The PDK used here is ASAP7 with modified .lib files: the timing, capacitance and power values were changed, while the .lef, .gds and wire RC files are unchanged. All results below are for the modified .lib, and differ from what the original PDK gives.

### config.mk
export PLATFORM = asap7
export DESIGN_NAME = ppa_share_arb
export DESIGN_NICKNAME = d
export VERILOG_FILES = /design/src/rtl/ppa_share_arb.sv
export SDC_FILE = /design/constraint.sdc
export NUM_CORES = 1
export LEC_CHECK = 0
export BUFFER_PORTS_ARGS = -buffer_cell BUFx2_ASAP7_75t_R
export CAP_MARGIN = 20
export CORE_ASPECT_RATIO = 1.75
export CORE_UTILIZATION = 46
export CORNER = TC
export CTS_CLUSTER_DIAMETER = 30
export DETAILED_ROUTE_END_ITERATION = 8
export GPL_ROUTABILITY_DRIVEN = 0
export PLACE_DENSITY_LB_ADDON = 0.05
export SLEW_MARGIN = 20
export SYNTH_ARGS = -nofsm -noshare
export SYNTH_HDL_FRONTEND = slang
export SYNTH_SLANG_ARGS = --single-unit
export TC_NLDM_LIB_FILES = /design/modified/asap7sc7p5t_AO_RVT_TT_nldm_211120.lib /design/modified/asap7sc7p5t_INVBUF_RVT_TT_nldm_220122.lib /design/modified/asap7sc7p5t_OA_RVT_TT_nldm_211120.lib /design/modified/asap7sc7p5t_SIMPLE_RVT_TT_nldm_211120.lib /design/modified/asap7sc7p5t_SEQ_RVT_TT_nldm_220123.lib
### constraint.sdc
# times in ps, capacitances in fF
create_clock -name clock -period 215 [get_ports clock]
set_input_delay 43 -clock clock [delete_from_list [all_inputs] [get_ports clock]]
set_output_delay 43 -clock clock [all_outputs]
set_load 0.5 [all_outputs]
### src/rtl/ppa_share_arb.sv
// Two-requester front end that time-shares one external 32-bit prefix adder.
// Each operation is accepted, computed and returned as IDLE -> COMPUTE -> RESP -> IDLE.
module ppa_share_arb #(
   parameter int WIDTH     = 32,
   parameter bit PRIO_MODE = 1'b0
) (
   input  logic             clock,
   input  logic             reset_n,
   // requester 0
   input  logic             r0_valid,
   output logic             r0_ready,
   input  logic [WIDTH-1:0] r0_a,
   input  logic [WIDTH-1:0] r0_b,
   input  logic             r0_sub,
   // requester 1
   input  logic             r1_valid,
   output logic             r1_ready,
   input  logic [WIDTH-1:0] r1_a,
   input  logic [WIDTH-1:0] r1_b,
   input  logic             r1_sub,
   // response 0
   output logic             rsp0_valid,
   input  logic             rsp0_ready,
   output logic [WIDTH-1:0] rsp0_sum,
   output logic             rsp0_ovf,
   output logic             rsp0_cout,
   // response 1
   output logic             rsp1_valid,
   input  logic             rsp1_ready,
   output logic [WIDTH-1:0] rsp1_sum,
   output logic             rsp1_ovf,
   output logic             rsp1_cout,
   // shared adder
   output logic [WIDTH-1:0] add_a,
   output logic [WIDTH-1:0] add_b,
   output logic             add_cin,
   input  logic [WIDTH-1:0] add_s,
   input  logic             add_ovf,
   input  logic             add_cout,
   output logic             busy
);

   typedef enum logic [1:0] {
      IDLE    = 2'd0,
      COMPUTE = 2'd1,
      RESP    = 2'd2
   } state_t;

   state_t           state_q, state_d;
   logic             ptr_q, ptr_d;
   logic             owner_q, owner_d;
   logic [WIDTH-1:0] opa_q, opa_d;
   logic [WIDTH-1:0] opb_q, opb_d;
   logic             sub_q, sub_d;
   logic [WIDTH-1:0] sum_q, sum_d;
   logic             ovf_q, ovf_d;
   logic             cout_q, cout_d;
   logic [1:0]       rsp_valid_q, rsp_valid_d;

   logic [1:0]       gnt;
   logic [1:0]       rsp_ready_v;

   assign rsp_ready_v = {rsp1_ready, rsp0_ready};

   // Grant is only evaluated in IDLE, so ready is implicitly low while busy.
   generate
      if (PRIO_MODE) begin : g_fixed
         always_comb begin
            gnt = 2'b00;
            if (state_q == IDLE) begin
               gnt[0] = r0_valid;
               gnt[1] = r1_valid & ~r0_valid;
            end
         end
      end else begin : g_rr
         always_comb begin
            gnt = 2'b00;
            if (state_q == IDLE) begin
               gnt[0] = r0_valid & (~r1_valid | ~ptr_q);
               gnt[1] = r1_valid & (~r0_valid |  ptr_q);
            end
         end
      end
   endgenerate

   assign r0_ready = gnt[0];
   assign r1_ready = gnt[1];

   always_comb begin
      state_d     = state_q;
      ptr_d       = ptr_q;
      owner_d     = owner_q;
      opa_d       = opa_q;
      opb_d       = opb_q;
      sub_d       = sub_q;
      sum_d       = sum_q;
      ovf_d       = ovf_q;
      cout_d      = cout_q;
      rsp_valid_d = rsp_valid_q;
      case (state_q)
         IDLE: begin
            if (|gnt) begin
               owner_d = gnt[1];
               opa_d   = gnt[1] ? r1_a : r0_a;
               sub_d   = gnt[1] ? r1_sub : r0_sub;
               // B is stored pre-inverted so the COMPUTE cycle drives it straight out.
               if (gnt[1]) opb_d = r1_sub ? ~r1_b : r1_b;
               else        opb_d = r0_sub ? ~r0_b : r0_b;
               if (!PRIO_MODE) ptr_d = ~gnt[1];
               state_d = COMPUTE;
            end
         end
         COMPUTE: begin
            sum_d       = add_s;
            ovf_d       = add_ovf;
            cout_d      = add_cout;
            rsp_valid_d = owner_q ? 2'b10 : 2'b01;
            state_d     = RESP;
         end
         RESP: begin
            if (rsp_ready_v[owner_q]) begin
               rsp_valid_d = 2'b00;
               state_d     = IDLE;
            end
         end
         default: begin
            rsp_valid_d = 2'b00;
            state_d     = IDLE;
         end
      endcase
   end

   always_ff @(posedge clock or negedge reset_n) begin
      if (!reset_n) begin
         state_q     <= IDLE;
         ptr_q       <= 1'b0;
         owner_q     <= 1'b0;
         opa_q       <= '0;
         opb_q       <= '0;
         sub_q       <= 1'b0;
         sum_q       <= '0;
         ovf_q       <= 1'b0;
         cout_q      <= 1'b0;
         rsp_valid_q <= 2'b00;
      end else begin
         state_q     <= state_d;
         ptr_q       <= ptr_d;
         owner_q     <= owner_d;
         opa_q       <= opa_d;
         opb_q       <= opb_d;
         sub_q       <= sub_d;
         sum_q       <= sum_d;
         ovf_q       <= ovf_d;
         cout_q      <= cout_d;
         rsp_valid_q <= rsp_valid_d;
      end
   end

   // Adder inputs are quiet outside COMPUTE to avoid needless toggling.
   assign add_a   = (state_q == COMPUTE) ? opa_q : '0;
   assign add_b   = (state_q == COMPUTE) ? opb_q : '0;
   assign add_cin = (state_q == COMPUTE) ? sub_q : 1'b0;

   assign rsp0_valid = rsp_valid_q[0];
   assign rsp0_sum   = sum_q;
   assign rsp0_ovf   = ovf_q;
   assign rsp0_cout  = cout_q;
   assign rsp1_valid = rsp_valid_q[1];
   assign rsp1_sum   = sum_q;
   assign rsp1_ovf   = ovf_q;
   assign rsp1_cout  = cout_q;

   assign busy = (state_q != IDLE);

endmodule

### asap7_excerpts/config.mk
# From asap7/config.mk (excerpt)
# A value set with ?= is a default, which the design's own settings replace.
export DONT_USE_CELLS          = *x1p*_ASAP7* *xp*_ASAP7*
export DONT_USE_CELLS          += SDF* ICG*
export IO_PLACER_H             ?= M4
export IO_PLACER_V             ?= M5
export PLACE_DENSITY ?= 0.60
export MIN_ROUTING_LAYER       ?= M2
export MIN_CLK_ROUTING_LAYER   ?= M4
export MAX_ROUTING_LAYER       ?= M7
### asap7_excerpts/tech.lef
# From asap7/lef/asap7_tech_1x_201209.lef (excerpt)
LAYER M1
  TYPE ROUTING ;
  DIRECTION VERTICAL ;
  PITCH 0.036 ;
  WIDTH 0.018 ;
END M1
LAYER M2
  TYPE ROUTING ;
  DIRECTION HORIZONTAL ;
  WIDTH 0.018 ;
  PITCH 0.045 0.036 ;
END M2
LAYER M3
  TYPE ROUTING ;
  DIRECTION VERTICAL ;
  PITCH 0.036 ;
  WIDTH 0.018 ;
END M3
LAYER M4
  TYPE ROUTING ;
  DIRECTION HORIZONTAL ;
  PITCH 0.048 ;
  WIDTH 0.024 ;
END M4
LAYER M5
  TYPE ROUTING ;
  DIRECTION VERTICAL ;
  PITCH 0.048 ;
  WIDTH 0.024 ;
END M5
LAYER M6
  TYPE ROUTING ;
  DIRECTION HORIZONTAL ;
  PITCH 0.064 ;
  WIDTH 0.032 ;
END M6
LAYER M7
  TYPE ROUTING ;
  DIRECTION VERTICAL ;
  PITCH 0.064 ;
  WIDTH 0.032 ;
  TYPE ROUTING ;
  DIRECTION VERTICAL ;
END M7
# From asap7/lef/asap7sc7p5t_28_R_1x_220121a.lef (excerpt)
SITE asap7sc7p5t
  CLASS CORE ;
  SIZE 0.054 BY 0.270 ;
END asap7sc7p5t
### asap7_excerpts/setRC.tcl
# From asap7/setRC.tcl (excerpt)
# Resistance in kohm and capacitance in fF, per um of wire. Final timing uses extracted values instead.
set_layer_rc -layer M2 -resistance 4.62311E-02 -capacitance 1.84542E-01
set_layer_rc -layer M3 -resistance 3.63251E-02 -capacitance 1.53955E-01
set_layer_rc -layer M4 -resistance 2.03083E-02 -capacitance 1.89434E-01
set_layer_rc -layer M5 -resistance 1.93005E-02 -capacitance 1.71593E-01
set_layer_rc -layer M6 -resistance 1.18619E-02 -capacitance 1.76146E-01
set_layer_rc -layer M7 -resistance 1.25311E-02 -capacitance 1.47030E-01
set_wire_rc -signal -resistance 3.23151E-02 -capacitance 1.73323E-01
set_wire_rc -clock -resistance 5.13971E-02 -capacitance 1.44549E-01
### asap7_excerpts/modified/cells.lib
/* modified .lib (not the original values) */
/* Excerpt of the modified library that the flow read. It holds, for a selection of cell families,
   the type with the most total area after synthesis of run 1. Some cells of the worst setup path
   after synthesis of run 1 are included. Delay tables are given for some arcs of that path, cut to
   the rows and columns near its slews and loads. The other tables are samples, cut to their first
   index points. Units and nominal conditions, the same in each file, are given once. Everything
   else is left out. */
/* /design/modified/asap7sc7p5t_AO_RVT_TT_nldm_211120.lib (modified) */
library (asap7sc7p5t_AO_RVT_TT_nldm_211120) {
  delay_model : table_lookup;
  capacitive_load_unit (1,ff);
  leakage_power_unit : "1pW";
  time_unit : "1ps";
  voltage_unit : "1V";
  nom_voltage : 0.7;
  lu_table_template (delay_template_7x7_x1) {
    variable_1 : input_net_transition;
    variable_2 : total_output_net_capacitance;
  }
  cell (AOI22x1_ASAP7_75t_R) {
    area : 0.1458;
    leakage_power () {
      value : 93.4613;
    }
    pin (Y) {
      direction : output;
      function : "(!A1 * !B1) + (!A1 * !B2) + (!A2 * !B1) + (!A2 * !B2)";
      max_capacitance : 46.08;
      timing () {
        related_pin : "A1";
        timing_sense : negative_unate;
        timing_type : combinational;
        cell_rise (delay_template_7x7_x1) {
          index_1 ("5, 10");
          index_2 ("0.72, 1.44");
          values ( \
            "7.62362, 9.46842", \
            "8.61894, 10.4189" \
          );
        }
      }
    }
    pin (A1) {
      direction : input;
      capacitance : 0.867713;
      rise_capacitance : 0.867713;
      fall_capacitance : 0.853489;
    }
    pin (A2) {
      direction : input;
      capacitance : 0.976431;
      rise_capacitance : 0.976382;
      fall_capacitance : 0.976431;
    }
    pin (B1) {
      direction : input;
      capacitance : 0.791739;
      rise_capacitance : 0.791739;
      fall_capacitance : 0.790975;
    }
    pin (B2) {
      direction : input;
      capacitance : 0.908294;
      rise_capacitance : 0.896945;
      fall_capacitance : 0.908294;
    }
  }
}
/* /design/modified/asap7sc7p5t_INVBUF_RVT_TT_nldm_220122.lib (modified) */
library (asap7sc7p5t_INVBUF_RVT_TT_nldm_211120) {
  lu_table_template (delay_template_7x7_x1) {
    variable_1 : input_net_transition;
    variable_2 : total_output_net_capacitance;
  }
  cell (BUFx2_ASAP7_75t_R) {
    area : 0.0729;
    leakage_power () {
      value : 147.34;
    }
    pin (Y) {
      direction : output;
      function : "A";
      max_capacitance : 92.16;
    }
    pin (A) {
      direction : input;
      capacitance : 0.443452;
      rise_capacitance : 0.443452;
      fall_capacitance : 0.443411;
    }
  }
  cell (BUFx6f_ASAP7_75t_R) {
    area : 0.1458;
    pin (Y) {
      direction : output;
      function : "A";
      max_capacitance : 184.32;
      timing () {
        related_pin : "A";
        timing_sense : positive_unate;
        timing_type : combinational;
        cell_rise (delay_template_7x7_x1) {
          index_1 ("10, 20");
          index_2 ("2.88, 5.76");
          values ( \
            "14.7779, 16.9528", \
            "17.753, 19.919" \
          );
        }
      }
    }
    pin (A) {
      direction : input;
      capacitance : 0.998382;
      rise_capacitance : 0.997403;
      fall_capacitance : 0.998382;
    }
  }
  cell (INVx1_ASAP7_75t_R) {
    area : 0.04374;
    leakage_power () {
      value : 27.1142;
    }
    pin (Y) {
      direction : output;
      function : "!A";
      max_capacitance : 46.08;
    }
    pin (A) {
      direction : input;
      capacitance : 0.626127;
      rise_capacitance : 0.626127;
      fall_capacitance : 0.625843;
    }
  }
  cell (INVx2_ASAP7_75t_R) {
    area : 0.05832;
    pin (Y) {
      direction : output;
      function : "!A";
      max_capacitance : 92.16;
      timing () {
        related_pin : "A";
        timing_sense : negative_unate;
        timing_type : combinational;
        cell_rise (delay_template_7x7_x1) {
          index_1 ("10, 20, 40");
          index_2 ("1.44, 2.88, 5.76, 11.52");
          values ( \
            "6.04393, 8.1668, 12.3668, 20.7114", \
            "8.08161, 10.818, 15.1698, 23.4424", \
            "10.8543, 14.661, 20.3022, 28.9081" \
          );
        }
      }
    }
    pin (A) {
      direction : input;
      capacitance : 1.20474;
      rise_capacitance : 1.20474;
      fall_capacitance : 1.20353;
    }
  }
}
/* /design/modified/asap7sc7p5t_OA_RVT_TT_nldm_211120.lib (modified) */
library (asap7sc7p5t_OA_RVT_TT_nldm_211120) {
  lu_table_template (delay_template_7x7_x1) {
    variable_1 : input_net_transition;
    variable_2 : total_output_net_capacitance;
  }
  cell (OA21x2_ASAP7_75t_R) {
    area : 0.10206;
    leakage_power () {
      value : 90.6892;
    }
    pin (Y) {
      direction : output;
      function : "(A1 * B) + (A2 * B)";
      max_capacitance : 92.16;
      timing () {
        related_pin : "A1";
        timing_sense : positive_unate;
        timing_type : combinational;
        cell_rise (delay_template_7x7_x1) {
          index_1 ("5, 10");
          index_2 ("1.44, 2.88, 5.76");
          values ( \
            "13.0416, 15.3219, 19.2796", \
            "13.982, 16.2607, 20.2135" \
          );
        }
      }
    }
    pin (A1) {
      direction : input;
      capacitance : 0.538043;
      rise_capacitance : 0.530731;
      fall_capacitance : 0.538043;
    }
    pin (A2) {
      direction : input;
      capacitance : 0.567344;
      rise_capacitance : 0.566406;
      fall_capacitance : 0.567344;
    }
    pin (B) {
      direction : input;
      capacitance : 0.555474;
      rise_capacitance : 0.555474;
      fall_capacitance : 0.548158;
    }
  }
}
/* /design/modified/asap7sc7p5t_SIMPLE_RVT_TT_nldm_211120.lib (modified) */
library (asap7sc7p5t_SIMPLE_RVT_TT_nldm_211120) {
  lu_table_template (delay_template_7x7_x1) {
    variable_1 : input_net_transition;
    variable_2 : total_output_net_capacitance;
  }
  power_lut_template (power_template_7x7_x1) {
    variable_1 : input_transition_time;
    variable_2 : total_output_net_capacitance;
  }
  cell (AND2x4_ASAP7_75t_R) {
    area : 0.1458;
    pin (Y) {
      direction : output;
      function : "(A * B)";
      max_capacitance : 184.32;
      timing () {
        related_pin : "B";
        timing_sense : positive_unate;
        timing_type : combinational;
        cell_rise (delay_template_7x7_x1) {
          index_1 ("20, 40");
          index_2 ("2.88, 5.76, 11.52");
          values ( \
            "27.8187, 32.0684, 39.542", \
            "33.6444, 38.0004, 45.5939" \
          );
        }
      }
    }
    pin (A) {
      direction : input;
      capacitance : 0.7978;
      rise_capacitance : 0.7978;
      fall_capacitance : 0.780109;
    }
    pin (B) {
      direction : input;
      capacitance : 0.769405;
      rise_capacitance : 0.768651;
      fall_capacitance : 0.769405;
    }
  }
  cell (AND3x1_ASAP7_75t_R) {
    area : 0.08748;
    leakage_power () {
      value : 85.646;
    }
    pin (Y) {
      direction : output;
      function : "(A * B * C)";
      max_capacitance : 46.08;
    }
    pin (A) {
      direction : input;
      capacitance : 0.460009;
      rise_capacitance : 0.4595;
      fall_capacitance : 0.460009;
    }
    pin (B) {
      direction : input;
      capacitance : 0.431352;
      rise_capacitance : 0.431352;
      fall_capacitance : 0.422059;
    }
    pin (C) {
      direction : input;
      capacitance : 0.430786;
      rise_capacitance : 0.430786;
      fall_capacitance : 0.420636;
    }
  }
  cell (NAND2x1_ASAP7_75t_R) {
    area : 0.08748;
    leakage_power () {
      value : 93.9726;
    }
    pin (Y) {
      direction : output;
      function : "(!A) + (!B)";
      max_capacitance : 46.08;
      timing () {
        related_pin : "A";
        timing_sense : negative_unate;
        timing_type : combinational;
        cell_rise (delay_template_7x7_x1) {
          index_1 ("5, 10, 20");
          index_2 ("0.72, 1.44, 2.88");
          values ( \
            "8.09414, 10.4062, 14.9158", \
            "9.43215, 11.8201, 16.3146", \
            "12.2855, 14.6285, 19.1787" \
          );
        }
      }
      internal_power () {
        related_pin : "B";
        rise_power (power_template_7x7_x1) {
          index_1 ("5, 10, 20");
          index_2 ("0.72, 1.44");
          values ( \
            "0.157055, 0.163302", \
            "0.150876, 0.155771", \
            "0.144764, 0.148488" \
          );
        }
      }
    }
    pin (A) {
      direction : input;
      capacitance : 0.762441;
      rise_capacitance : 0.762441;
      fall_capacitance : 0.734558;
    }
    pin (B) {
      direction : input;
      capacitance : 0.762555;
      rise_capacitance : 0.761409;
      fall_capacitance : 0.762555;
    }
  }
  cell (NOR2x1_ASAP7_75t_R) {
    area : 0.08748;
    leakage_power () {
      value : 63.1884;
    }
    pin (Y) {
      direction : output;
      function : "(!A * !B)";
      max_capacitance : 46.08;
      timing () {
        related_pin : "A";
        timing_sense : negative_unate;
        timing_type : combinational;
        cell_rise (delay_template_7x7_x1) {
          index_1 ("5, 10, 20");
          index_2 ("0.72, 1.44");
          values ( \
            "5.98252, 7.79102", \
            "6.95173, 8.77451", \
            "8.49057, 10.5189" \
          );
        }
      }
    }
    pin (A) {
      direction : input;
      capacitance : 0.690938;
      rise_capacitance : 0.664983;
      fall_capacitance : 0.690938;
    }
    pin (B) {
      direction : input;
      capacitance : 0.701854;
      rise_capacitance : 0.701854;
      fall_capacitance : 0.70015;
    }
  }
  cell (OR3x1_ASAP7_75t_R) {
    area : 0.08748;
    leakage_power () {
      value : 73.102;
    }
    pin (Y) {
      direction : output;
      function : "(A) + (B) + (C)";
      max_capacitance : 46.08;
      timing () {
        related_pin : "B";
        timing_sense : positive_unate;
        timing_type : combinational;
        cell_fall (delay_template_7x7_x1) {
          index_1 ("5, 10");
          index_2 ("1.44, 2.88, 5.76");
          values ( \
            "26.9954, 32.1439, 41.1005", \
            "27.9759, 33.1418, 42.0966" \
          );
        }
      }
    }
    pin (A) {
      direction : input;
      capacitance : 0.461377;
      rise_capacitance : 0.461377;
      fall_capacitance : 0.459741;
    }
    pin (B) {
      direction : input;
      capacitance : 0.431388;
      rise_capacitance : 0.42256;
      fall_capacitance : 0.431388;
    }
    pin (C) {
      direction : input;
      capacitance : 0.431611;
      rise_capacitance : 0.421959;
      fall_capacitance : 0.431611;
    }
  }
  cell (TIEHIx1_ASAP7_75t_R) {
    area : 0.04374;
    leakage_power () {
      value : 0.78915;
    }
    pin (H) {
      direction : output;
      function : "1";
    }
  }
  cell (XOR2x2_ASAP7_75t_R) {
    area : 0.16038;
    leakage_power () {
      value : 222.544;
    }
    pin (Y) {
      direction : output;
      function : "(A * !B) + (!A * B)";
      max_capacitance : 92.16;
      timing () {
        related_pin : "A";
        timing_sense : positive_unate;
        timing_type : combinational;
        when : "!B";
        cell_rise (delay_template_7x7_x1) {
          index_1 ("5, 10, 20");
          index_2 ("1.44, 2.88, 5.76");
          values ( \
            "22.1734, 25.9339, 32.3788", \
            "23.3346, 27.0925, 33.5373", \
            "25.4876, 29.2281, 35.6504" \
          );
        }
      }
      internal_power () {
        related_pin : "B";
        when : "!A";
        rise_power (power_template_7x7_x1) {
          index_1 ("5, 10, 20");
          index_2 ("1.44, 2.88, 5.76");
          values ( \
            "0.144583, 0.149105, 0.154885", \
            "0.142537, 0.147308, 0.153169", \
            "0.140502, 0.14475, 0.148153" \
          );
        }
      }
    }
    pin (A) {
      direction : input;
      capacitance : 0.764295;
      rise_capacitance : 0.696492;
      fall_capacitance : 0.764295;
    }
    pin (B) {
      direction : input;
      capacitance : 0.806786;
      rise_capacitance : 0.806786;
      fall_capacitance : 0.8004;
    }
  }
}
/* /design/modified/asap7sc7p5t_SEQ_RVT_TT_nldm_220123.lib (modified) */
library (asap7sc7p5t_SEQ_RVT_TT_nldm_220123) {
  lu_table_template (delay_template_7x7) {
    variable_1 : input_net_transition;
    variable_2 : total_output_net_capacitance;
  }
  power_lut_template (passive_power_template_7x1) {
    variable_1 : input_transition_time;
  }
  cell (DFFASRHQNx1_ASAP7_75t_R) {
    area : 0.37908;
    leakage_power () {
      value : 294.326;
    }
    pin (QN) {
      direction : output;
      function : "IQN";
      max_capacitance : 46.08;
      timing () {
        related_pin : "CLK";
        timing_sense : non_unate;
        timing_type : rising_edge;
        cell_rise (delay_template_7x7) {
          index_1 ("5, 10, 20");
          index_2 ("1.44, 2.88");
          values ( \
            "62.1199, 71.5018", \
            "64.0152, 73.4034", \
            "67.7251, 77.1033" \
          );
        }
      }
    }
    pin (CLK) {
      direction : input;
      capacitance : 0.416609;
      rise_capacitance : 0.416609;
      fall_capacitance : 0.414986;
      internal_power () {
        when : "(!D * !RESETN * !SETN * !QN)";
        rise_power (passive_power_template_7x1) {
          index_1 ("5, 10, 20");
          values ( \
            "0.144188, 0.142618, 0.139983" \
          );
        }
      }
    }
    pin (D) {
      direction : input;
      capacitance : 0.505511;
      rise_capacitance : 0.505511;
      fall_capacitance : 0.50288;
    }
    pin (RESETN) {
      direction : input;
      capacitance : 0.665811;
      rise_capacitance : 0.665811;
      fall_capacitance : 0.663592;
    }
    pin (SETN) {
      direction : input;
      capacitance : 0.971505;
      rise_capacitance : 0.969516;
      fall_capacitance : 0.971505;
    }
    ff (IQN,IQNN) {
      clear : "!SETN";
      clocked_on : "CLK";
      next_state : "!D";
      preset : "!RESETN";
    }
  }
}
# results with the modified .lib
# Cells and area after synthesis of run 1, for the excerpt's cell types
[synth_cell_usage] lib_cell="DFFASRHQNx1" count=105 area_um2=39.803
[synth_cell_usage] lib_cell="XOR2x2" count=62 area_um2=9.944
[synth_cell_usage] lib_cell="NAND2x1" count=67 area_um2=5.861
[synth_cell_usage] lib_cell="NOR2x1" count=67 area_um2=5.861
[synth_cell_usage] lib_cell="BUFx2" count=74 area_um2=5.395
[synth_cell_usage] lib_cell="AOI22x1" count=32 area_um2=4.666
[synth_cell_usage] lib_cell="OA21x2" count=32 area_um2=3.266
[synth_cell_usage] lib_cell="AND3x1" count=34 area_um2=2.974
[synth_cell_usage] lib_cell="INVx1" count=44 area_um2=1.925
[synth_cell_usage] lib_cell="BUFx6f" count=3 area_um2=0.437
[synth_cell_usage] lib_cell="OR3x1" count=4 area_um2=0.350
[synth_cell_usage] lib_cell="AND2x4" count=1 area_um2=0.146
[synth_cell_usage] lib_cell="INVx2" count=1 area_um2=0.058
[synth_cell_usage] lib_cell="TIEHIx1" count=1 area_um2=0.044
[synth_cell_usage] lib_cell="types not in the excerpt (15)" count=128 area_um2=14.755
[synth_cell_usage] lib_cell="all cells" count=655 area_um2=95.484

# Worst setup path after synthesis of run 1, arc by arc
# Ideal clock, no wire load.
[synth_launch] path_kind="reg2out" launch_clock_arrival_ps=0.0
[synth_arcs] lib_cell="DFFASRHQNx1" pins="CLK to QN" edge_in_out="rise to rise" in_slew_ps=0.0 load_fF=2.12 cell_delay_ps=64.7 t_out_ps=64.7
[synth_arcs] lib_cell="AND2x4" pins="B to Y" edge_in_out="rise to rise" in_slew_ps=35.8 load_fF=1.78 cell_delay_ps=30.8 t_out_ps=95.4
[synth_arcs] lib_cell="INVx3" pins="A to Y" edge_in_out="rise to fall" in_slew_ps=11.9 load_fF=2.06 cell_delay_ps=5.6 t_out_ps=101.1
[synth_arcs] lib_cell="OR3x1" pins="B to Y" edge_in_out="fall to fall" in_slew_ps=5.7 load_fF=3.09 cell_delay_ps=32.9 t_out_ps=134.0
[synth_arcs] lib_cell="INVx2" pins="A to Y" edge_in_out="fall to rise" in_slew_ps=23.9 load_fF=3.35 cell_delay_ps=12.3 t_out_ps=146.3
[synth_arcs] lib_cell="BUFx12f" pins="A to Y" edge_in_out="rise to rise" in_slew_ps=14.7 load_fF=9.70 cell_delay_ps=18.2 t_out_ps=164.5
[synth_arcs] lib_cell="BUFx6f" pins="A to Y" edge_in_out="rise to rise" in_slew_ps=11.3 load_fF=4.76 cell_delay_ps=16.6 t_out_ps=181.1
[synth_path_end] arrival_time_ps=181.1 required_time_ps=172.0 setup_slack_ps=-9.1

# results with the modified .lib
==> results of run 1 <==
registers in the layout (all words and copies together), names as in the netlist:
| name | flops |
|---|---|
| rsp0_cout | 1 |
| rsp0_sum | 32 |
| sub_q | 1 |
| owner_q | 1 |
| rsp_valid_q | 2 |
| opb_q | 32 |
| state_q | 2 |
| opa_q | 32 |
| ptr_q | 1 |
| rsp0_ovf | 1 |
cell usage in the layout (no fill, tap or decap), types with 7 or more instances in the layout:
cell	Yosys	final
AOI21x1_ASAP7_75t_R	33	33
BUFx6f_ASAP7_75t_R	3	28
TIEHIx1_ASAP7_75t_R	1	105
AND3x1_ASAP7_75t_R	34	34
AOI22x1_ASAP7_75t_R	32	32
BUFx4f_ASAP7_75t_R	1	7
BUFx2_ASAP7_75t_R	74	332
NOR2x2_ASAP7_75t_R	0	19
AO21x1_ASAP7_75t_R	40	39
INVx1_ASAP7_75t_R	44	41
NAND2x2_ASAP7_75t_R	0	19
INVx2_ASAP7_75t_R	1	7
AO22x1_ASAP7_75t_R	15	12
NOR2x1_ASAP7_75t_R	67	48
BUFx12f_ASAP7_75t_R	3	35
AO22x2_ASAP7_75t_R	16	19
BUFx4_ASAP7_75t_R	0	10
DFFASRHQNx1_ASAP7_75t_R	105	105
NAND2x1_ASAP7_75t_R	67	48
OA21x2_ASAP7_75t_R	32	32
XOR2x2_ASAP7_75t_R	62	62
BUFx3_ASAP7_75t_R	10	58
layer usage:
metal,up-vias,track usage,share of wire
M4,189,0.0403,0.10
M5,0,0.0546,0.076
M6,0,0,0
M7,-,0,0
M3,569,0.239,0.52
M1,2971,-,-
M2,4230,0.213,0.30
layout make-up:
type                    count  area (µm²)  area share
well taps                 140        4.08      0.0284
tie cells                 105        4.59      0.0320
flip-flops and latches    105        39.8       0.277
inverters                  46        2.10      0.0146
clock buffers              11        1.15     0.00802
clock inverters             5       0.335     0.00234
multi-input cells         412        48.3       0.336
repair buffers            459        43.2       0.301
cell families (layout without fill, tap and decap cells):
logic type	count (synthesis)	after routing
AND/OR/NAND/NOR	175	175
AO/OA/AOI/OAI	173	173
buffers and inverters	137	521
flip-flops	105	105
XOR/XNOR	64	64
other	1	105
worst max-delay path, cell delays in order, from the launching register on:
cell and delay, ps:
DFFASRHQNx1_ASAP7_75t_R 71, BUFx3_ASAP7_75t_R 23, INVx2_ASAP7_75t_R 7, NAND2x2_ASAP7_75t_R 8, BUFx6f_ASAP7_75t_R 19, BUFx6f_ASAP7_75t_R 20
NOR2x1_ASAP7_75t_R 7, BUFx2_ASAP7_75t_R 16
through the flow:
stage	power [mW]	util	std cells	hold slack, ps
after floorplan	1.82	-	759	19.7
after global placement	2.27	0.606	1162	35.2
after detailed placement	2.28	0.606	1162	35.3
after CTS	2.80	0.680	1272	0.933
after global routing	3.07	0.700	1283	2.19
final	2.92	0.700	1283	5.51
final timing paths:
kind | slack (ps) | cells past startpoint | end
min reg2reg | 55 | 1 | opa_q[12]$_DFFE_PN0P_
min | 6 | 4 | rsp_valid_q[1]$_DFFE_PN0P_
max | -62 | 7 | add_a[23]
min in group asynchronous | 15 | 4 | rsp0_sum[8]$_DFFE_PN0P_
max reg2reg | -20 | 9 | opb_q[1]$_DFFE_PN0P_
max in group asynchronous | 152 | 4 | opa_q[21]$_DFFE_PN0P_
what timing repair did:
item | CTS | global route
cloned | 13 | 8
hold endpoints to repair | 39 | 2
setup endpoints to repair | 123 | 169
hold buffers | 66 | 1
pin swaps | 27 | 1
setup buffers | 15 | 4
resized for setup | 140 | 60
power breakdown:
part | internal, mW | total [mW] | switching (mW) | leakage [nW]
Clock | 0.0692 | 0.246 | 0.177 | 1.63
Sequential | 0.552 | 0.745 | 0.193 | 19.1
Combinational | 0.978 | 1.93 | 0.950 | 91.9
==> flow_summary_export.csv, run 1 <==
group,metric,value,unit
run_status,outcome,"complete, but fails checks",
run_status,violations,"negative setup slack",
power,p_leak,113,nW
floorplanning,core_area,205,µm²
setup_path,worstSetupStartpoint,"state_q[0]$_DFFE_PN0P_",
sta,totalNegativeSetupSlack,-4649,ps
final_layout,finalNetCount,1308,
floorplanning,initial_core_util,0.465,
synthesis,dominantRegCellSynth,"DFFASRHQNx1_ASAP7_75t_R",
run,cap_viol_max_count,0,
clocking,worst_setup_hold_path_clk_slew,27,ps
final_layout,layout.filler_cells,1105,
floorplanning,ioPinCount,308,
clocking,cts_inserted_buffers,9,
synthesis,yosysMostFrequentCell,"DFFASRHQNx1_ASAP7_75t_R",
clocking,clock-sinks,105,
sta,timing.final.crit_share,1.29,
routing,dr.first_iter.drc_count,131,
final_layout,diodes,0,
synthesis,ys_ff_latch,105,
routing,firstDrtPassIters,2,
setup_path,worstReg2RegStart,"state_q[1]$_DFFE_PN0P_",
global_route,grt_usage,0.112,
sta,min_period,277,ps
synthesis,synth-adder-area-share,0,
sta,setup_viol,146,
clocking,cts_tree,"built",
global_route,gr-total-overflow,0,
setup_path,crit_path_start_kind,"flip-flop",
clocking,clock_insertion_delay_at_the_later_pin_of_the_skew_report,58,ps
sta,final_max_slew_viol_count,0,
sta,tightest_slew,103,ps
setup_path,critPathArrivalTime,234,ps
synthesis,synthSimpleGateAreaFrac,0.161,
synthesis,synth.area.top_cells,"DFFASRHQNx1_ASAP7_75t_R 42%, XOR2x2_ASAP7_75t_R 10%, NAND2x1_ASAP7_75t_R 6.1%",
place,placement.cell_area,124,µm²
synthesis,synthesis.area,95.5,µm²
routing,route.detailed.drc,0,
floorplanning,die_area,271,µm²
sta,slew_headroom,0.677,
floorplanning,floorplan.rows,70,
sta,setup_slack,-61.8,ps
clocking,cts_root_buffer,"BUFx4_ASAP7_75t_R",
synthesis,synth.lib_cells_used.distinct,29,
routing,wl_m2,768,µm
setup_path,critical_path.max_fanout,7,
power,power.ir.vdd_worst,9.27,mV
place,dp_hpwl,1890,µm
routing,postRouteAntennaNets,0,
synthesis,synth_xor_xnor_area_share,0.107,
setup_path,category_of_the_critical_setup_timing_path,"flip-flop to output pin",
final_layout,layout.cell_area.non_filler,144,µm²
power,power_per_cell_area,20300,nW/µm²
synthesis,synth_largest_area_cell,"DFFASRHQNx1_ASAP7_75t_R",
final_layout,layout-drive-gt1-share,0.560,
routing,detail_route.wl_per_cell,2.00,µm
sta,finClkSkew,4.32,ps
synthesis,synthTopCellsByCount,"105 x DFFASRHQNx1_ASAP7_75t_R, 74 x BUFx2_ASAP7_75t_R, 67 x NAND2x1_ASAP7_75t_R, 67 x NOR2x1_ASAP7_75t_R, 62 x XOR2x2_ASAP7_75t_R",
setup_path,critical_path.endpoint_type,"output pin",
synthesis,yosysTopAreaCellShare,0.417,
routing,dr_wl_m3,1330,µm
synthesis,synth_compound_gate_area_share,0.213,
global_route,grt_pass1_wl,3860,µm
place,io_buffers,307,
synthesis,avgSynthCellArea,0.146,µm²
place,pre_cts_ws,-3.96,ps
global_route,grt_start_max_net_pins,38,
floorplanning,chipWidth,12.9,µm
routing,postRouteWirelength,2560,µm
min_path,hp-start,"rsp1_ready",
synthesis,combinational_family_with_the_most_area_after_synthesis,"compound AO/OA/AOI/OAI gates",
clocking,clock_tree.htree_level_count,3,
setup_path,required_time_reported_for_the_critical_path_endpoint,172,ps
min_path,min-delay-path-class,"input pin to flip-flop",
synthesis,synth-async-reset-ratio,1.00,
routing,m4WireLength,268,µm
clocking,max-clock-path-buffers,2,
sta,max_freq,3610,MHz
sta,hold_viol,0,
synthesis,yosysSeqAreaShare,0.417,
synthesis,postSynthCellCount,655,
global_route,first_global_vias,7806,
sta,grt_setup_unrepaired,"yes",
routing,via_count,7959,
floorplanning,die_h,21.1,µm
routing,vias_per_cell,6.20,
final_layout,syn_to_final_growth,50.4,%
synthesis,synth_warnings,1,
(Power assumes the default switching activity.)
==> inputs of run 2 (changes only) <==
CORE_UTILIZATION = 50   (was 46)
GPL_TIMING_DRIVEN = 0   (was unset)
clock period = 285 ps   (was 215 ps; I/O delays follow)
# results with the modified .lib
==> run 2 against run 1 <==
Against the previous run: the run still ends with negative setup slack unresolved; hold slack improved by 0.61 ps; worst setup slack improved by 58 ps; sequential cell count unchanged; clock skew increased by 0.31 ps; non-clock buffer count fell by 38; highest routed layer unchanged.
==> flow_summary_export.csv, run 2 (synthesized netlist as in run 1, its figures left out) <==
group,metric,value,unit
sta,hold_viol,0,
global_route,first_global_vias,7348,
final_layout,layout_commonest_cell,"BUFx2_ASAP7_75t_R",
sta,slew_headroom,0.738,
sta,setup_viol,46,
power,power.ir.vdd_worst,6.76,mV
sta,finClkSkew,4.63,ps
clocking,max-clock-path-buffers,2,
sta,setup_slack,-3.44,ps
floorplanning,die_area,252,µm²
sta,min_period,288,ps
setup_path,critical_path.endpoint_type,"output pin",
place,dp_hpwl,1970,µm
global_route,grt_start_max_net_pins,46,
final_layout,ff_latch_area,39.8,µm²
sta,totalNegativeSetupSlack,-78.2,ps
clocking,cts_inserted_buffers,9,
clocking,clock_insertion_delay_at_the_later_pin_of_the_skew_report,58,ps
final_layout,layout-drive-gt1-share,0.518,
final_layout,multi_input_area,46.8,µm²
final_layout,final-instance-count-excl-fill,1238,
power,power_per_cell_area,15600,nW/µm²
min_path,min-delay-path-class,"input pin to flip-flop",
routing,postRouteWirelength,2420,µm
place,placed_cells,1200,
power,p_leak,93.9,nW
clocking,clock_tree.htree_level_count,3,
min_path,timing.hold.worst_path_depth,3,
routing,via_count,7424,
routing,firstDrtPassIters,4,
floorplanning,chipWidth,12.4,µm
sta,max_freq,3470,MHz
final_layout,layout.filler_cells,1073,
setup_path,critPathArrivalTime,231,ps
setup_path,ff2ff_path_depth,11,
sta,grt_setup_unrepaired,"yes",
routing,detail_route.wl_per_cell,1.95,µm
setup_path,required_time_reported_for_the_critical_path_endpoint,228,ps
global_route,grt_pass1_wl,3630,µm
routing,dr.first_iter.drc_count,126,
routing,postRouteAntennaNets,0,
setup_path,critPathMaxStageDelay,67,ps
floorplanning,ioPinCount,308,
routing,route.detailed.drc,0,
run_status,violations,"negative setup slack",
final_layout,diodes,0,
clocking,cts_tree,"built",
routing,vias_per_cell,6.00,
final_layout,syn_to_final_growth,40.2,%
final_layout,final_cell_mix,"328 x BUFx2_ASAP7_75t_R, 105 x DFFASRHQNx1_ASAP7_75t_R, 105 x TIEHIx1_ASAP7_75t_R",
sta,holdWs,6.12,ps
floorplanning,floorplan.rows,67,
global_route,gr-total-overflow,0,
clocking,cts_root_buffer,"BUFx4_ASAP7_75t_R",
clocking,worst_setup_hold_path_clk_slew,26,ps
setup_path,category_of_the_critical_setup_timing_path,"flip-flop to output pin",
run,cap_viol_max_count,0,
place,io_buffers,305,
sta,final_max_slew_viol_count,0,
floorplanning,die_h,20.3,µm
sta,tightest_slew,84.0,ps
global_route,grt_usage,0.114,
final_layout,post-route-util,0.714,
run_status,outcome,"complete, but fails checks",
final_layout,finalNetCount,1270,
sta,timing.final.crit_share,1.01,
clocking,clock-sinks,105,
setup_path,critical_path.max_fanout,5,
setup_path,crit_path_cell_trace,"BUFx3, INVx2, NAND2x2, BUFx6f, BUFx6f, NOR2x1, BUFx3",
floorplanning,initial_core_util,0.509,
place,pre_cts_ws,12.9,ps
floorplanning,core_area,188,µm²
setup_path,critPathSlowestCell,"DFFASRHQNx1_ASAP7_75t_R",
setup_path,crit_path_start_kind,"flip-flop",
setup_path,r2r_slack,9,ps
run 2: changes by cell type in the layout (fill, tap and decap cells not counted), sizes merged:
cell / previous run / this run
BUF: 470 / 435
INV: 51 / 47
run 2: cell type report:
cell class	instances	area share
clock inverter	1	0.000436
clock buffer	14	0.0133
multi-input combinational	412	0.349
tie	105	0.0343
buffer	87	0.0612
timing repair buffer	334	0.199
inverter	46	0.0156
sequential	105	0.297
tap	134	0.0292
run 2: per-layer routing:
layer,wire length [µm],part of all wire,GRT usage,vias to the layer above
M7,0,0,0,-
M6,0,0,0,0
M5,217,0.090,0.0645,0
M4,298,0.12,0.0516,182
M3,1240,0.51,0.247,505
M2,664,0.27,0.194,3843
M1,-,-,-,2894
run 2: metrics by stage:
stage	power, mW	cell area [µm²]
after floorplan	1.37	100
after global placement	1.74	126
after detailed placement	1.75	127
after CTS	2.02	130
after global routing	2.20	134
final	2.08	134
run 2: critical path: cells and delay by family (launching register included):
kind | cells | cell delay, ps
simple gates | 2 | 21
buf+inv | 5 | 83
flops | 1 | 67
run 2: what timing repair did:
| action | in CTS | in global routing |
|---|---|---|
| endpoints found under the setup margin | 62 | 67 |
| setup buffers | 9 | 10 |
| pin swaps | 2 | 4 |
| gates cloned | 1 | 5 |
| hold endpoints to repair | 27 | 1 |
| hold buffers | 1 | 1 |
| resized for setup | 40 | 70 |
run 2: worst paths after layout:
check | start | to
max | state_q[0]$_DFFE_PN0P_ | add_a[17]
min | r1_a[20] | opa_q[20]$_DFFE_PN0P_
max reg2reg | state_q[0]$_DFFE_PN0P_ | opa_q[5]$_DFFE_PN0P_
min reg2reg | opa_q[1]$_DFFE_PN0P_ | opa_q[1]$_DFFE_PN0P_
max in group asynchronous | reset_n | opb_q[27]$_DFFE_PN0P_
min in group asynchronous | reset_n | rsp0_sum[6]$_DFFE_PN0P_
run 2: where the power goes:
part / internal, mW / switching [mW] / total, mW
Combinational: 0.647 / 0.687 / 1.33
Clock: 0.0776 / 0.128 / 0.206
Sequential: 0.416 / 0.129 / 0.545
Total: 1.14 / 0.944 / 2.08
==> inputs of run 3 (changes only) <==
ABC_AREA = 1   (was unset)
CORE_UTILIZATION = 51   (was 50)
# results with the modified .lib
==> run 3 against run 2 <==
Against the previous run: the flow still finishes with violations (negative setup slack); core utilization shrank 0.71 points; count of clock-buffer cells in the layout shrank 1; die area grew 4.3%; area after synthesis grew 7.0%; global-route usage is essentially flat; hold slack lost 1.5 ps; clock power shrank 9%; non-clock buffer count shrank 1; critical path type unchanged; critical endpoint is now add_b[29].
==> flow_summary_export.csv, run 3 <==
group,metric,value,unit
run_status,outcome,"complete, but fails checks",
run_status,violations,"negative setup slack",
final_layout,layout_commonest_cell,"BUFx2_ASAP7_75t_R",
sta,setup_viol,31,
routing,dr.first_iter.drc_count,104,
final_layout,diodes,0,
routing,detail_route.wl_per_cell,1.80,µm
synthesis,synth_largest_area_cell,"DFFASRHQNx1_ASAP7_75t_R",
global_route,first_global_vias,7700,
synthesis,postSynthCellCount,776,
synthesis,yosysTopAreaCellShare,0.390,
setup_path,critPathArrivalTime,231,ps
sta,final_max_slew_viol_count,0,
clocking,cts_inserted_buffers,9,
sta,grt_setup_unrepaired,"yes",
setup_path,r2r_slack,41,ps
sta,hold_viol,0,
floorplanning,initial_core_util,0.516,
synthesis,yosysMostFrequentCell,"NOR2x1_ASAP7_75t_R",
clocking,clock-sinks,105,
place,io_buffers,305,
clocking,clock_tree.htree_level_count,3,
clocking,cts_tree,"built",
global_route,gr-total-overflow,0,
clocking,cts_root_buffer,"BUFx4_ASAP7_75t_R",
place,dp_hpwl,1990,µm
synthesis,synthTopCellsByCount,"168 x NOR2x1_ASAP7_75t_R, 110 x INVx1_ASAP7_75t_R, 105 x DFFASRHQNx1_ASAP7_75t_R",
setup_path,category_of_the_critical_setup_timing_path,"flip-flop to output pin",
synthesis,yosysSeqAreaShare,0.390,
routing,firstDrtPassIters,3,
synthesis,synthesis.area,102,µm²
power,net-switching-power,1.04,mW
synthesis,synth.area.top_cells,"DFFASRHQNx1_ASAP7_75t_R 39%, NOR2x1_ASAP7_75t_R 14%, XOR2x2_ASAP7_75t_R 10%",
sta,finClkSkew,2.78,ps
sta,tightest_slew,93.5,ps
floorplanning,chipWidth,12.7,µm
final_layout,finalNetCount,1398,
power,power_per_cell_area,14800,nW/µm²
global_route,grt_start_max_net_pins,45,
routing,postRouteWirelength,2470,µm
floorplanning,die_area,263,µm²
sta,setup_slack,-2.56,ps
floorplanning,ioPinCount,308,
setup_path,critical_path.endpoint_type,"output pin",
clocking,worst_setup_hold_path_clk_slew,25,ps
routing,postRouteAntennaNets,0,
power,clockPowerShare,0.090,
final_layout,final_cell_mix,"339 x BUFx2_ASAP7_75t_R, 155 x NOR2x1_ASAP7_75t_R, 109 x INVx1_ASAP7_75t_R",
global_route,grt_usage,0.114,
setup_path,critPathMaxStageDelay,76,ps
clocking,max-clock-path-buffers,2,
synthesis,synth_warnings,1,
setup_path,crit_path_cell_trace,"INVx1, NOR2x2, INVx3, BUFx12f, BUFx6f, NOR2x1, BUFx3",
floorplanning,core_area,198,µm²
power,power.switching_fraction,0.499,
sta,slew_headroom,0.708,
final_layout,layout-drive-gt1-share,0.419,
power,comb_power_share,0.643,
power,p_leak,96.2,nW
synthesis,synth.lib_cells_used.distinct,17,
global_route,grt_pass1_wl,3850,µm
power,power.ir.vdd_worst,6.82,mV
setup_path,crit_path_start_kind,"flip-flop",
power,power.share.sequential,0.267,
floorplanning,die_h,20.7,µm
clocking,clock_insertion_delay_at_the_later_pin_of_the_skew_report,57,ps
sta,max_freq,3480,MHz
run,cap_viol_max_count,0,
routing,via_count,7926,
synthesis,dominantRegCellSynth,"DFFASRHQNx1_ASAP7_75t_R",
synthesis,synth-async-reset-ratio,1.00,
routing,vias_per_cell,5.79,
sta,totalNegativeSetupSlack,-44.1,ps
final_layout,syn_to_final_growth,37.1,%
final_layout,layout.filler_cells,1144,
floorplanning,floorplan.rows,69,
synthesis,avgSynthCellArea,0.132,µm²
setup_path,required_time_reported_for_the_critical_path_endpoint,228,ps
power,power,2.07,mW
setup_path,critical_path.max_fanout,7,
min_path,min-delay-path-class,"input pin to flip-flop",
sta,timing.final.crit_share,1.01,
routing,route.detailed.drc,0,
setup_path,critPathSlowestCell,"DFFASRHQNx1_ASAP7_75t_R",
synthesis,ys_ff_latch,105,
power,p_int,1.04,mW
sta,min_period,288,ps
-- run 3: cell types whose count changed after synthesis, moves of 4 or more --
cell / previous run / this run
BUFx3_ASAP7_75t_R: 10 / 18
BUFx6f_ASAP7_75t_R: 3 / 7
AO22x1_ASAP7_75t_R: 15 / 0
AOI22x1_ASAP7_75t_R: 32 / 0
AO22x2_ASAP7_75t_R: 16 / 0
BUFx2_ASAP7_75t_R: 74 / 56
AOI21x1_ASAP7_75t_R: 33 / 68
INVx1_ASAP7_75t_R: 44 / 110
OR3x1_ASAP7_75t_R: 4 / 0
AND3x1_ASAP7_75t_R: 34 / 0
OA21x2_ASAP7_75t_R: 32 / 0
OAI21x1_ASAP7_75t_R: 0 / 70
NOR2x1_ASAP7_75t_R: 67 / 168
AO21x1_ASAP7_75t_R: 40 / 36
-- run 3: worst paths after layout --
path                                         endpoint                       start  cells after the start
max in group asynchronous      state_q[1]$_DFFE_PN0P_                     reset_n                      3
min in group asynchronous    rsp0_sum[27]$_DFFE_PN0P_                     reset_n                      2
hold / removal                   opa_q[0]$_DFFE_PN0P_                     r1_a[0]                      3
setup / recovery                            add_b[29]      state_q[1]$_DFFE_PN0P_                      7
hold reg to reg            rsp_valid_q[1]$_DFFE_PN0P_  rsp_valid_q[1]$_DFFE_PN0P_                      1
setup reg to reg                opa_q[11]$_DFFE_PN0P_      state_q[0]$_DFFE_PN0P_                      9
-- run 3: layout make-up --
class                   instances  area [µm²]  share of cell area
multi-input cells             475        51.2               0.366
flip-flops and latches        105        39.8               0.284
repair buffers                339        26.4               0.188
plain buffers                  81        7.58              0.0541
inverters                     112        4.96              0.0354
tie cells                     105        4.59              0.0328
well taps                     138        4.02              0.0287
clock buffers                  13        1.34             0.00958
clock inverters                 2       0.146             0.00104
-- run 3: stage by stage --
| step | utilization | area, µm² | cells | hold WS, ps | worst slack, ps |
|---|---|---|---|---|---|
| after floorplan | - | 107 | 880 | 33.7 | 58.5 |
| after global placement | 0.671 | 133 | 1323 | 55.9 | 15.0 |
| after detailed placement | 0.674 | 134 | 1325 | 57.0 | 13.4 |
| after CTS | 0.694 | 138 | 1351 | 2.62 | -4.68 |
| after global routing | 0.707 | 140 | 1370 | -0.0219 | -12.7 |
| final | 0.707 | 140 | 1370 | 4.61 | -2.56 |
-- run 3: logic make-up (layout without fill, tap and decap cells) --
kind of cell | count (synthesis) | in the layout | share of synthesized area
other cells | 1 | 105 | 0.000428
compound gates | 176 | 176 | 0.191
simple gates | 235 | 235 | 0.202
buf+inv | 195 | 547 | 0.116
flops | 105 | 105 | 0.390
xor+xnor | 64 | 64 | 0.100
-- run 3: worst max-delay path: cells and delay by family, from the launching register on --
kind | cells | cell delay [ps]
buffers and inverters | 5 | 77
flip-flops | 1 | 76
AND/OR/NAND/NOR | 2 | 16
-- run 3: repair_timing --
action	4_1_cts	5_1_grt
hold endpoints to repair	3	10
hold buffers	1	13
endpoints found under the setup margin	67	66
cloned	0	2
setup buffers	11	5
pin swaps	2	3
resized for setup	47	25
-- run 3: power groups by stage --
stage	clock network (mW)	logic [mW]	registers [mW]
finish	0.188	1.33	0.553
global placement	0	1.23	0.555
floorplan	0	0.916	0.542
CTS	0.189	1.31	0.548
global route	0.202	1.43	0.567
detailed placement	0	1.24	0.559
-- run 3: routing by layer --
layer | vias up | GRT usage | routed length, µm
M7 | - | 0 | 0
M6 | 2 | 0 | 0
M1 | 3112 | - | -
M4 | 178 | 0.0457 | 296
M2 | 4066 | 0.226 | 763
M3 | 566 | 0.237 | 1240
M5 | 2 | 0.0503 | 168
